==> src/rtl/bit_serial_sub.sv <==
// Bit-serial subtractor: one full-subtractor cell plus a borrow flop, computing a - b - bin LSB first.
// Optional macro BIT_SERIAL_SUB_SAT_EN clamps diff to zero on a final unsigned borrow.
module bit_serial_sub #(
  parameter int WIDTH = 8
) (
  input  logic             clk,
  input  logic             rst,
  input  logic             start,
  input  logic [WIDTH-1:0] a,
  input  logic [WIDTH-1:0] b,
  input  logic             bin,
  output logic             busy,
  output logic             done,
  output logic [WIDTH-1:0] diff,
  output logic             bout,
  output logic             ovf
);

  localparam int CW = (WIDTH > 1) ? $clog2(WIDTH) : 1;
  localparam logic [CW-1:0] LAST = CW'(WIDTH - 1);

  typedef enum logic {IDLE, RUN} state_t;

  state_t           state;
  state_t           next_state;
  logic [WIDTH-1:0] a_sr;
  logic [WIDTH-1:0] b_sr;
  logic [WIDTH-1:0] res_sr;
  logic [CW-1:0]    cnt;
  logic             br;

  logic             a0;
  logic             b0;
  logic             d;
  logic             br_next;
  logic             last;
  logic [WIDTH-1:0] res_next;

  // Full-subtractor cell on the current LSBs; the new bit enters the result from the MSB end
  always_comb begin
    a0       = a_sr[0];
    b0       = b_sr[0];
    d        = a0 ^ b0 ^ br;
    br_next  = (~a0 & b0) | (~a0 & br) | (b0 & br);
    last     = (cnt == LAST);
    res_next = {d, res_sr[WIDTH-1:1]};
  end

  always_ff @(posedge clk or posedge rst) begin
    if (rst) state <= IDLE;
    else     state <= next_state;
  end

  always_comb begin
    next_state = state;
    case (state)
      IDLE:    if (start) next_state = RUN;
      RUN:     if (last)  next_state = IDLE;
      default: next_state = IDLE;
    endcase
  end

  always_comb begin
    busy = (state == RUN);
  end

  // diff/bout/ovf only change on the completing edge, so partial results never leak out
  always_ff @(posedge clk or posedge rst) begin
    if (rst) begin
      a_sr   <= '0;
      b_sr   <= '0;
      res_sr <= '0;
      cnt    <= '0;
      br     <= 1'b0;
      done   <= 1'b0;
      diff   <= '0;
      bout   <= 1'b0;
      ovf    <= 1'b0;
    end else begin
      done <= 1'b0;
      case (state)
        IDLE: begin
          if (start) begin
            a_sr   <= a;
            b_sr   <= b;
            br     <= bin;
            res_sr <= '0;
            cnt    <= '0;
          end
        end
        RUN: begin
          a_sr   <= {1'b0, a_sr[WIDTH-1:1]};
          b_sr   <= {1'b0, b_sr[WIDTH-1:1]};
          res_sr <= res_next;
          br     <= br_next;
          cnt    <= cnt + CW'(1);
          if (last) begin
`ifdef BIT_SERIAL_SUB_SAT_EN
            diff <= br_next ? '0 : res_next;
`else
            diff <= res_next;
`endif
            bout <= br_next;
            ovf  <= br ^ br_next;
            done <= 1'b1;
          end
        end
        default: ;
      endcase
    end
  end

endmodule

==> config.mk <==
export PLATFORM = ihp-sg13g2
export DESIGN_NAME = bit_serial_sub
export DESIGN_NICKNAME = d
export VERILOG_FILES = /design/src/rtl/bit_serial_sub.sv
export SDC_FILE = /design/constraint.sdc
export NUM_CORES = 1
export LEC_CHECK = 0
export BUFFER_PORTS_ARGS = -buffer_cell sg13g2_buf_4
export CAP_MARGIN = 10
export CORE_MARGIN = 24
export CORE_UTILIZATION = 35
export CTS_CLUSTER_DIAMETER = 200
export DETAILED_ROUTE_END_ITERATION = 12
export PLACE_DENSITY = 0.61
export SYNTH_ARGS = -nofsm -noshare
export SYNTH_HDL_FRONTEND = slang
export SYNTH_SLANG_ARGS = --single-unit
==> constraint.sdc <==
create_clock -name clk -period 2.8 [get_ports clk]
set_input_delay 0.14 -clock clk [delete_from_list [all_inputs] [get_ports clk]]
set_output_delay 0.14 -clock clk [all_outputs]
set_load 0.005 [all_outputs]
# Word level (Yosys, flattened, before mapping)
# Cells that the tools add are included.
# op_classes
n_bitwise	10
n_reduce_logical	1
n_addsub	1
eq_ne	2
mux	15
# op_table
cell	count
8-bit one-hot mux with 2 select lines	3
8-bit two-way mux	3
3-bit one-hot mux with 2 select lines	1
1-bit two-way mux	5
1-bit one-hot mux with 2 select lines	2
3-bit by 1-bit adder with 3-bit output, second input constant	1
1-bit AND	3
3-bit equality test, second input constant	1
3-bit two-way mux	1
1-bit bitwise XOR	3
2-bit inequality test, second input constant	1
1-bit inverter	2
1-bit bitwise OR	2
2-bit AND reduction	1
# word_totals
inputBits	20
ff_bits	40
word_cells	39
out_inout_bits	12

# Logic depth before layout (Yosys ltp)
# Gate-level depths: netlist of the first run.
# depth
ltp_word	5
ltp_mapped	5
depth_no_buf	3

# Worst setup path after synthesis of the first run
# Ideal clock, no wire load.
# synth_path
path_kind	reg2reg
from	register state (netlist: busy)
to	register diff[0]
required_ns	2.682
stages_incl_launch_ff	5
setup_slack_ns	1.967
n_path_buf	2
arrival_time_ns	0.715
synth_period_minus_slack_ns	0.833
path_cell_list	dfrbpq_1 -> buf_8 -> nand4_1 -> buf_4 -> mux2_1
# synth_between
elab_chain_cells	1
# synth_rtl
element	line	source
from (decl)	24	state_t state;
from (signal assigned)	51	else state <= next_state;
2-bit AND reduction (no source line)	n/a	
to (signal assigned)	101	diff <= res_next;
to (decl)	14	output logic [WIDTH-1:0] diff,
# Every way passes these cells.
# A chain may end at the register's enable or synchronous reset.

# Final worst setup path of the first run
# layout_path
from	register state (netlist: busy)
to	register diff[7]
# Same word-level chain as after synthesis.

==> results of run 1 <==
[sequential cells by signal, summed over array words and instances (netlist names)]
| signal | flops |
|---|---|
| ovf | 1 |
| res_sr | 7 |
| done | 1 |
| a_sr | 8 |
| busy | 1 |
| cnt | 3 |
| br | 1 |
| bout | 1 |
| diff | 8 |
| b_sr | 8 |
[cells by family (layout without fill, tap and decap cells)]
| kind of cell | Yosys count | after routing |
|---|---|---|
| compound gates | 43 | 43 |
| simple gates | 58 | 58 |
| buf+inv | 15 | 64 |
| xor+xnor | 3 | 3 |
| flops | 39 | 39 |
| mux | 12 | 12 |
[area by class of cell]
type	instances	area share
Clock buffer	9	0.0345
Timing Repair Buffer	51	0.157
Multi-Input combinational cell	116	0.298
Clock inverter	1	0.00144
Sequential cell	39	0.505
Inverter	3	0.00431
[worst max-delay path: cells and delay by family (launching register included)]
| kind | cells | cell delay, ps |
|---|---|---|
| flops | 1 | 250 |
| buf+inv | 2 | 340 |
| mux | 1 | 170 |
| simple gates | 1 | 320 |
[power by group through the flow]
stage               Clock [mW]  Sequential, mW  Combinational [mW]
finish                   0.242            1.16               0.466
global placement             0            1.18               0.471
CTS                      0.249            1.16               0.479
floorplan                    0            1.15               0.327
global route             0.272            1.18               0.525
detailed placement           0            1.17               0.475
[per-stage QoR]
step / hold WS, ps / utilization
global route: 74.1 / 0.439
CTS: 77.8 / 0.439
detailed placement: 276 / 0.423
finish: 87.2 / 0.439
global placement: 269 / 0.423
floorplan: 250 / -
[worst max-delay path by stage]
stage / end / start / cells after the start
6_report: diff[7] / busy / 4
5_1_grt: diff[7] / busy / 4
4_1_cts: diff[7] / busy / 4
3_5_place_dp: a_sr[6] / start / 8
3_3_place_gp: a_sr[4] / start / 7
2_1_floorplan: a_sr[0] / rst / 1
[metal layers]
layer | vias to the layer above | wire length, um | GRT usage
Metal4 | 0 | 6 | 0
Metal2 | 521 | 2890 | 0.0941
Metal1 | 699 | - | -
Metal3 | 2 | 2290 | 0.0610
Metal5 | - | 0 | 0
[cells in the final DEF, fill, tap and decap left out, drive strengths merged]
| cell | n |
|---|---|
| o21ai | 25 |
| nor2b | 16 |
| a21oi | 18 |
| nand2 | 26 |
| dfrbpq | 39 |
| xor2 | 1 |
| mux2 | 12 |
| inv | 4 |
| xnor2 | 2 |
| nand2b | 11 |
| nor2 | 3 |
| nand4 | 2 |
| buf | 60 |
==> results_dict.tcl, run 1 <==
set metrics [dict create \
    synthFlopType "dfrbpq_1" \
    synth-compound-area-share 0.123 \
    sequential_share_of_the_synthesized_area 0.603 \
    finalClockSkew_ps 6.11 \
    power_density_nw_per_um2 494 \
    post-route-cell-area_um2 3790 \
    initial_utilization 0.367 \
    dp_wirelength_um 4040 \
    drt_pass1_iterations 4 \
    placement.cell_area_um2 3650 \
    worstHoldEndpoint "b_sr[7]" \
    synth_mux_area_frac 0.0688 \
    floorplan.core_area_um2 8620 \
    worst_slew_margin_rel 0.877 \
    crit_path_start_kind "flip-flop" \
    synth_simple_gate_area_share 0.151 \
    clk_latency_ps 220 \
    post_cts.resized_instances 0 \
    maximum_number_of_pins_on_one_net_before_global_route_repair 9 \
    cp.arrival_ps 1300 \
    drc_errors 0 \
    synth.cells.most_frequent "dfrbpq_1, nand2_1, o21ai_1" \
    ctsHoldBuffers 0 \
    required_ps 2910 \
    min-delay-path-class "input pin to flip-flop" \
    antennaDiodeCount 0 \
    gr-usage-all-layers 0.0378 \
    clock-sinks 39 \
    leakage_nw 321 \
    cap_violations 0 \
    synth_nets 190 \
    pre_cts_slack_ps 1580 \
    fp-row-count 24 \
    clock_tree_from_tritoncts "built" \
    ir_drop_mv 5.17 \
    clk_root_buffer_cell "buf_4" \
    startpoint_of_the_most_critical_hold_path "b[7]" \
    htree_num_levels 3 \
    clk_pin_slew_worst_paths_ps 40 \
    cts_post_setup_buffers_inserted 0 \
    worst_path_largest_cell_delay_ps 320 \
    setup.worst_path.class "flip-flop to flip-flop" \
    synth_warnings 1 \
    timing.critical_path.fanout_max 8 \
    tns_ps 0 \
    synth_seq_cells 39 \
    instances_no_fill 219 \
    slew_viol_final 0 \
    wl_um 5180 \
    place_inst 209 \
    ant_nets 0 \
    final_hold_vio_count 0 \
    report.final.setup_viol 0 \
    timing.final.crit_period_ps 1190 \
    grt_first_pass_wirelength_um 8190 \
    power.share.sequential 0.621 \
    num-nets-final 240 \
    postSynthCellCount 170 \
    synth_top_area_share 0.603 \
    via_count 1222 \
    clockPowerShare 0.129 \
    layout-drive-gt1-share 0.183 \
    dr.first_iter.drc_count 87 \
    grt_antenna_before_repair 0 \
    switching_share 0.218 \
    grt.overflow.total 0 \
    worst_r2r_startpoint "busy" \
    power.combinational.fraction 0.249 \
    internal_power_mw 1.46 \
    synth_top_area_cell "dfrbpq_1" \
    design.die.area_um2 20500 \
    synth.most_common_cell "dfrbpq_1" \
    critical_path.cell_chain "nand4_1 -> buf_1 -> inv_1 -> mux2_1" \
    timing.final.crit_share 0.424 \
    synth_xor_area_frac 0.0138 \
    switching_power_uw 407 \
    yosysUniqueCellTypes 15 \
    tightest_slew_ps 309 \
    worst_slack_ps 1610 \
    whs_path_depth 3 \
    setup.worst_path.end_class "flip-flop" \
    register_area_um2 1910 \
    via_per_inst 5.58 \
    multi_input_comb_area_um2 1130 \
    total_power_mw 1.87 \
    rsz0062_at_grt "false" \
    netlist_area_um2 3170 \
    syn_avg_cell_area_um2 18.6 \
    grt_pass1_vias 1323 \
    worst_r2r_path_depth 4 \
    timing.rr.end "diff[7]" \
    tapcell.inserted 0 \
    portBuffers 31 \
    rrSetupSlack_ps 1610 \
    cpMaxStageDelayCell "nand4_1" \
    pin_count 32 \
    syn2layout_area_growth_pct 19.6 \
    number_of_max_fanout_violations_in_the_final_report 0 \
    synth_comb_area_leader "simple AND/OR/NAND/NOR gates" \
    final.fill_count 536 \
    status "finished, final reports clean" \
    chipWidth_um 143 \
    achievable-frequency_mhz 843 \
    cts_made_buffers 9 \
    floorplan.die.height_um 143 \
    routabilityCongestion 0.459 \
    detail_route.wl_per_cell_um 23.7 \
    clock_tree.buffer_depth 2 \
    ys_top_cells_by_area "dfrbpq_1, o21ai_1, mux2_1" \
]
Power figures use the tool's default switching activity.
==> run 2, diff against run 1 <==
Clock period 2.8 ns to 1.2 ns, I/O delays scaled along.
==> results_dict.tcl, run 2 (synthesis results as in run 1) <==
set metrics [dict create \
    internal_power_mw 3.42 \
    layout_commonest_cell "buf_4" \
    most-common-layout-cells "buf_4, dfrbpq_1, nand2_1" \
    via_per_inst 5.61 \
    initial_utilization 0.367 \
    power.combinational.fraction 0.252 \
    tightest_slew_ps 227 \
    clockPowerShare 0.130 \
    post_cts.resized_instances 0 \
    ant_nets 0 \
    grt_antenna_before_repair 0 \
    startpoint_of_the_most_critical_hold_path "start" \
    tapcell.inserted 0 \
    whs_path_depth 2 \
    required_ps 1300 \
    grt_pass1_vias 1337 \
    timing.final.crit_share 0.843 \
    clk_pin_slew_worst_paths_ps 40 \
    gr-usage-all-layers 0.0375 \
    rrSetupSlack_ps 190 \
    layout-drive-gt1-share 0.193 \
    ir_drop_mv 12.1 \
    worstHoldEndpoint "res_sr[6]" \
    leakage_nw 316 \
    grt.overflow.total 0 \
    num-nets-final 244 \
    setup.worst_path.end_class "flip-flop" \
    number_of_max_fanout_violations_in_the_final_report 0 \
    power_density_nw_per_um2 1130 \
    worst_slew_margin_rel 0.909 \
    clk_latency_ps 230 \
    status "finished, final reports clean" \
    switching_share 0.218 \
    worst_r2r_path_depth 5 \
    worst_slack_ps 188 \
    dr.first_iter.drc_count 76 \
    timing.final.crit_period_ps 1010 \
    slew_viol_final 0 \
    cap_violations 0 \
    drt_pass1_iterations 4 \
    reg.largest.list "a_sr (8), b_sr (8), diff (8)" \
    dp_wirelength_um 3890 \
    pre_cts_slack_ps 200 \
    cts_post_setup_buffers_inserted 0 \
    chipWidth_um 143 \
    setup.worst_path.class "flip-flop to flip-flop" \
    clock-sinks 39 \
    antennaDiodeCount 0 \
    floorplan.die.height_um 143 \
    switching_power_uw 956 \
    cp.arrival_ps 1110 \
    crit_path_start_kind "flip-flop" \
    clock_tree.buffer_depth 2 \
    drc_errors 0 \
    maximum_number_of_pins_on_one_net_before_global_route_repair 9 \
    htree_num_levels 3 \
    clk_root_buffer_cell "buf_4" \
    detail_route.wl_per_cell_um 23.1 \
    grt_first_pass_wirelength_um 8040 \
    final.hold.worst_slack_ps 19.3 \
    placement.cell_area_um2 3700 \
    fp-row-count 24 \
    rsz0062_at_grt "false" \
    clock_tree_from_tritoncts "built" \
    ctsHoldBuffers 0 \
    portBuffers 31 \
    routabilityCongestion 0.465 \
    via_count 1252 \
    cts_made_buffers 9 \
    finalClockSkew_ps 4.99 \
    final_hold_vio_count 0 \
    power.share.sequential 0.618 \
    syn2layout_area_growth_pct 22.1 \
    timing.rr.end "b_sr[6]" \
    post-route-cell-area_um2 3860 \
    report.final.setup_viol 0 \
    worst_r2r_startpoint "busy" \
    timing.critical_path.fanout_max 8 \
    design.die.area_um2 20500 \
    achievable-frequency_mhz 988 \
    final.fill_count 541 \
    wl_um 5140 \
    floorplan.core_area_um2 8620 \
    min-delay-path-class "input pin to flip-flop" \
    pin_count 32 \
    tns_ps 0 \
]
[run 2: area by class of cell]
| cell class | count | area (um^2) | area share |
|---|---|---|---|
| repair buffers | 55 | 673 | 0.174 |
| flip-flops and latches | 39 | 1910 | 0.494 |
| clock buffers | 9 | 131 | 0.0338 |
| multi-input cells | 116 | 1130 | 0.292 |
| inverters | 3 | 16.3 | 0.00423 |
| clock inverters | 1 | 5.44 | 0.00141 |
[run 2: power groups by stage]
stage	combinational (mW)	sequential (mW)	clock, mW
after detailed placement	1.11	2.74	0
after global routing	1.24	2.76	0.651
after floorplan	0.763	2.68	0
after CTS	1.13	2.72	0.589
final	1.10	2.71	0.570
after global placement	1.11	2.73	0
[run 2: how the worst max path moves through the flow]
stage | startpoint | endpoint
floorplan | rst | a_sr[0]
global placement | busy | a_sr[6]
detailed placement | busy | b_sr[6]
CTS | busy | a_sr[6]
global route | busy | a_sr[6]
finish | busy | b_sr[6]
[run 2: worst max-delay path: stages (launching register included)]
cell and delay (ps):
dfrbpq_1 240, buf_1 170, buf_1 160, buf_1 180
nand2_1 80, o21ai_1 40
[run 2: through the flow]
stage | power [mW] | utilization | instances
final | 4.38 | 0.448 | 223
after global routing | 4.65 | 0.448 | 223
after CTS | 4.43 | 0.444 | 221
after detailed placement | 3.85 | 0.429 | 211
after global placement | 3.84 | 0.429 | 211
after floorplan | 3.44 | - | 170
[run 2: per-layer routing]
metal	global-route usage	wire [um]	vias up
Metal5	0	0	-
Metal4	0	37	0
Metal3	0.0612	2250	12
Metal2	0.0925	2860	536
Metal1	-	-	704
==> run 3, diff against run 2 <==
Settings changed: PLACE_DENSITY 0.61 to 0.63.
Clock period 1.2 ns to 0.9 ns, I/O delays scaled along.
==> results_dict.tcl, run 3 (synthesis results as in run 1) <==
set metrics [dict create \
    routabilityCongestion 0.463 \
    critical_path.cell_chain "nand4_1 -> buf_1 -> mux2_1" \
    pin_count 32 \
    switching_share 0.214 \
    grt_pass1_vias 1359 \
    power.share.sequential 0.609 \
    power_density_nw_per_um2 1500 \
    layout_commonest_cell "buf_4" \
    dr.first_iter.drc_count 62 \
    chipWidth_um 143 \
    clk_latency_ps 220 \
    timing.critical_path.fanout_max 6 \
    routed-wl-metal3_um 2240 \
    status "finished, final reports clean" \
    tns_ps 0 \
    design.die.area_um2 20500 \
    setup.worst_path.class "flip-flop to flip-flop" \
    tapcell.inserted 0 \
    finalClockSkew_ps 5.16 \
    whs_path_depth 3 \
    layout-drive-gt1-share 0.218 \
    critical_path.n_buffers_inverters 1 \
    drc_errors 0 \
    timing.final.crit_share 0.897 \
    power.combinational.fraction 0.267 \
    floorplan.die.height_um 143 \
    portBuffers 31 \
    clk_root_buffer_cell "buf_4" \
    initial_utilization 0.367 \
    cp.arrival_ps 910 \
    slew_viol_final 0 \
    cts_made_buffers 9 \
    crit_family "flip-flops" \
    num-nets-final 250 \
    cts_post_setup_buffers_inserted 0 \
    most-common-layout-cells "buf_4, dfrbpq_1, nand2_1" \
    timing.final.crit_period_ps 807 \
    achievable-frequency_mhz 1240 \
    final_hold_vio_count 0 \
    clockPowerShare 0.124 \
    floorplan.core_area_um2 8620 \
    worst_slew_margin_rel 0.913 \
    cpMaxStageDelayCell "dfrbpq_1" \
    tightest_slew_ps 219 \
    reg.largest.list "a_sr (8), b_sr (8), diff (8)" \
    dp_wirelength_um 3940 \
    switching_power_mw 1.26 \
    detail_route.wl_per_cell_um 21.8 \
    cp_num_cells 3 \
    cap_violations 0 \
    setup.worst_path.end_class "flip-flop" \
    required_ps 1000 \
    rsz0062_at_grt "false" \
    clk_pin_slew_worst_paths_ps 40 \
    clock-sinks 39 \
    min-delay-path-class "input pin to flip-flop" \
    worst_path_largest_cell_delay_ps 190 \
    number_of_max_fanout_violations_in_the_final_report 0 \
    report.final.setup_viol 0 \
    routedLengthmetal2_um 2740 \
    htree_num_levels 3 \
    ant_nets 0 \
    wl_um 4990 \
    grt_first_pass_wirelength_um 8130 \
    clock_tree_from_tritoncts "built" \
    gr-usage-all-layers 0.0375 \
    ir_drop_mv 7.83 \
    routed-wl-metal4_um 9 \
    via_per_inst 5.44 \
    crit_path_start_kind "flip-flop" \
    maximum_number_of_pins_on_one_net_before_global_route_repair 9 \
    antennaDiodeCount 0 \
    grt_antenna_before_repair 0 \
    internal_power_mw 4.62 \
    utilization 0.454 \
    via_count 1246 \
    fp-row-count 24 \
    drt_pass1_iterations 3 \
    clock_tree.buffer_depth 2 \
    syn2layout_area_growth_pct 23.7 \
    worst_r2r_path_depth 3 \
    grt.overflow.total 0 \
    leakage_nw 316 \
    total_power_mw 5.88 \
]
[run 3: changes by cell type in the layout (fill, tap and decap cells not counted), sizes merged]
cell	change
buf	+6
[run 3: through the flow]
stage	worst slack (ps)	hold WS [ps]	cells	area, um^2
2_1_floorplan	67.4	155	170	3170
6_report	92.9	28.6	229	3920
5_1_grt	5.07	11.9	229	3920
3_5_place_dp	82.8	226	217	3740
4_1_cts	22.2	14.7	229	3910
3_3_place_gp	97.2	222	217	3740
[run 3: tightest hold or removal path, cell delays in order]
cell and delay, ps:
buf_4 60, a21oi_1 70, o21ai_1 50
[run 3: layer usage]
layer / track usage / share of wire / up-vias
Metal5: 0 / 0 / -
Metal4: 0 / 0.0018 / 0
Metal3: 0.0644 / 0.45 / 2
Metal2: 0.0881 / 0.55 / 522
Metal1: - / - / 722
[run 3: what timing repair did]
item                                   in CTS  in global routing
hold buffers                                2                  0
setup endpoints to repair                   0                  4
gates resized for setup                     0                  2
endpoints found under the hold margin       2                  0
[run 3: layout make-up]
cell class	instances	area, um^2
Clock buffer	9	131
Clock inverter	1	5.44
Fill cell	520	4710
Inverter	3	18.1
Multi-Input combinational cell	116	1130
Sequential cell	39	1910
Timing Repair Buffer	61	722
[run 3: final timing paths]
kind,endpoint,startpoint,slack (ps)
min in group asynchronous,a_sr[5],rst,90
max in group asynchronous,b_sr[7],rst,520
worst min-delay path,a_sr[5],a[5],30
worst min register to register,a_sr[0],a_sr[1],280
worst max register to register,diff[2],cnt[1],90
worst max-delay path,diff[2],cnt[1],90
[run 3: power groups by stage]
stage | Clock, mW | Combinational (mW) | Sequential, mW
after floorplan | 0 | 1.02 | 3.57
after global placement | 0 | 1.57 | 3.61
after detailed placement | 0 | 1.58 | 3.62
after CTS | 0.758 | 1.60 | 3.59
after global routing | 0.829 | 1.78 | 3.65
final | 0.729 | 1.57 | 3.58
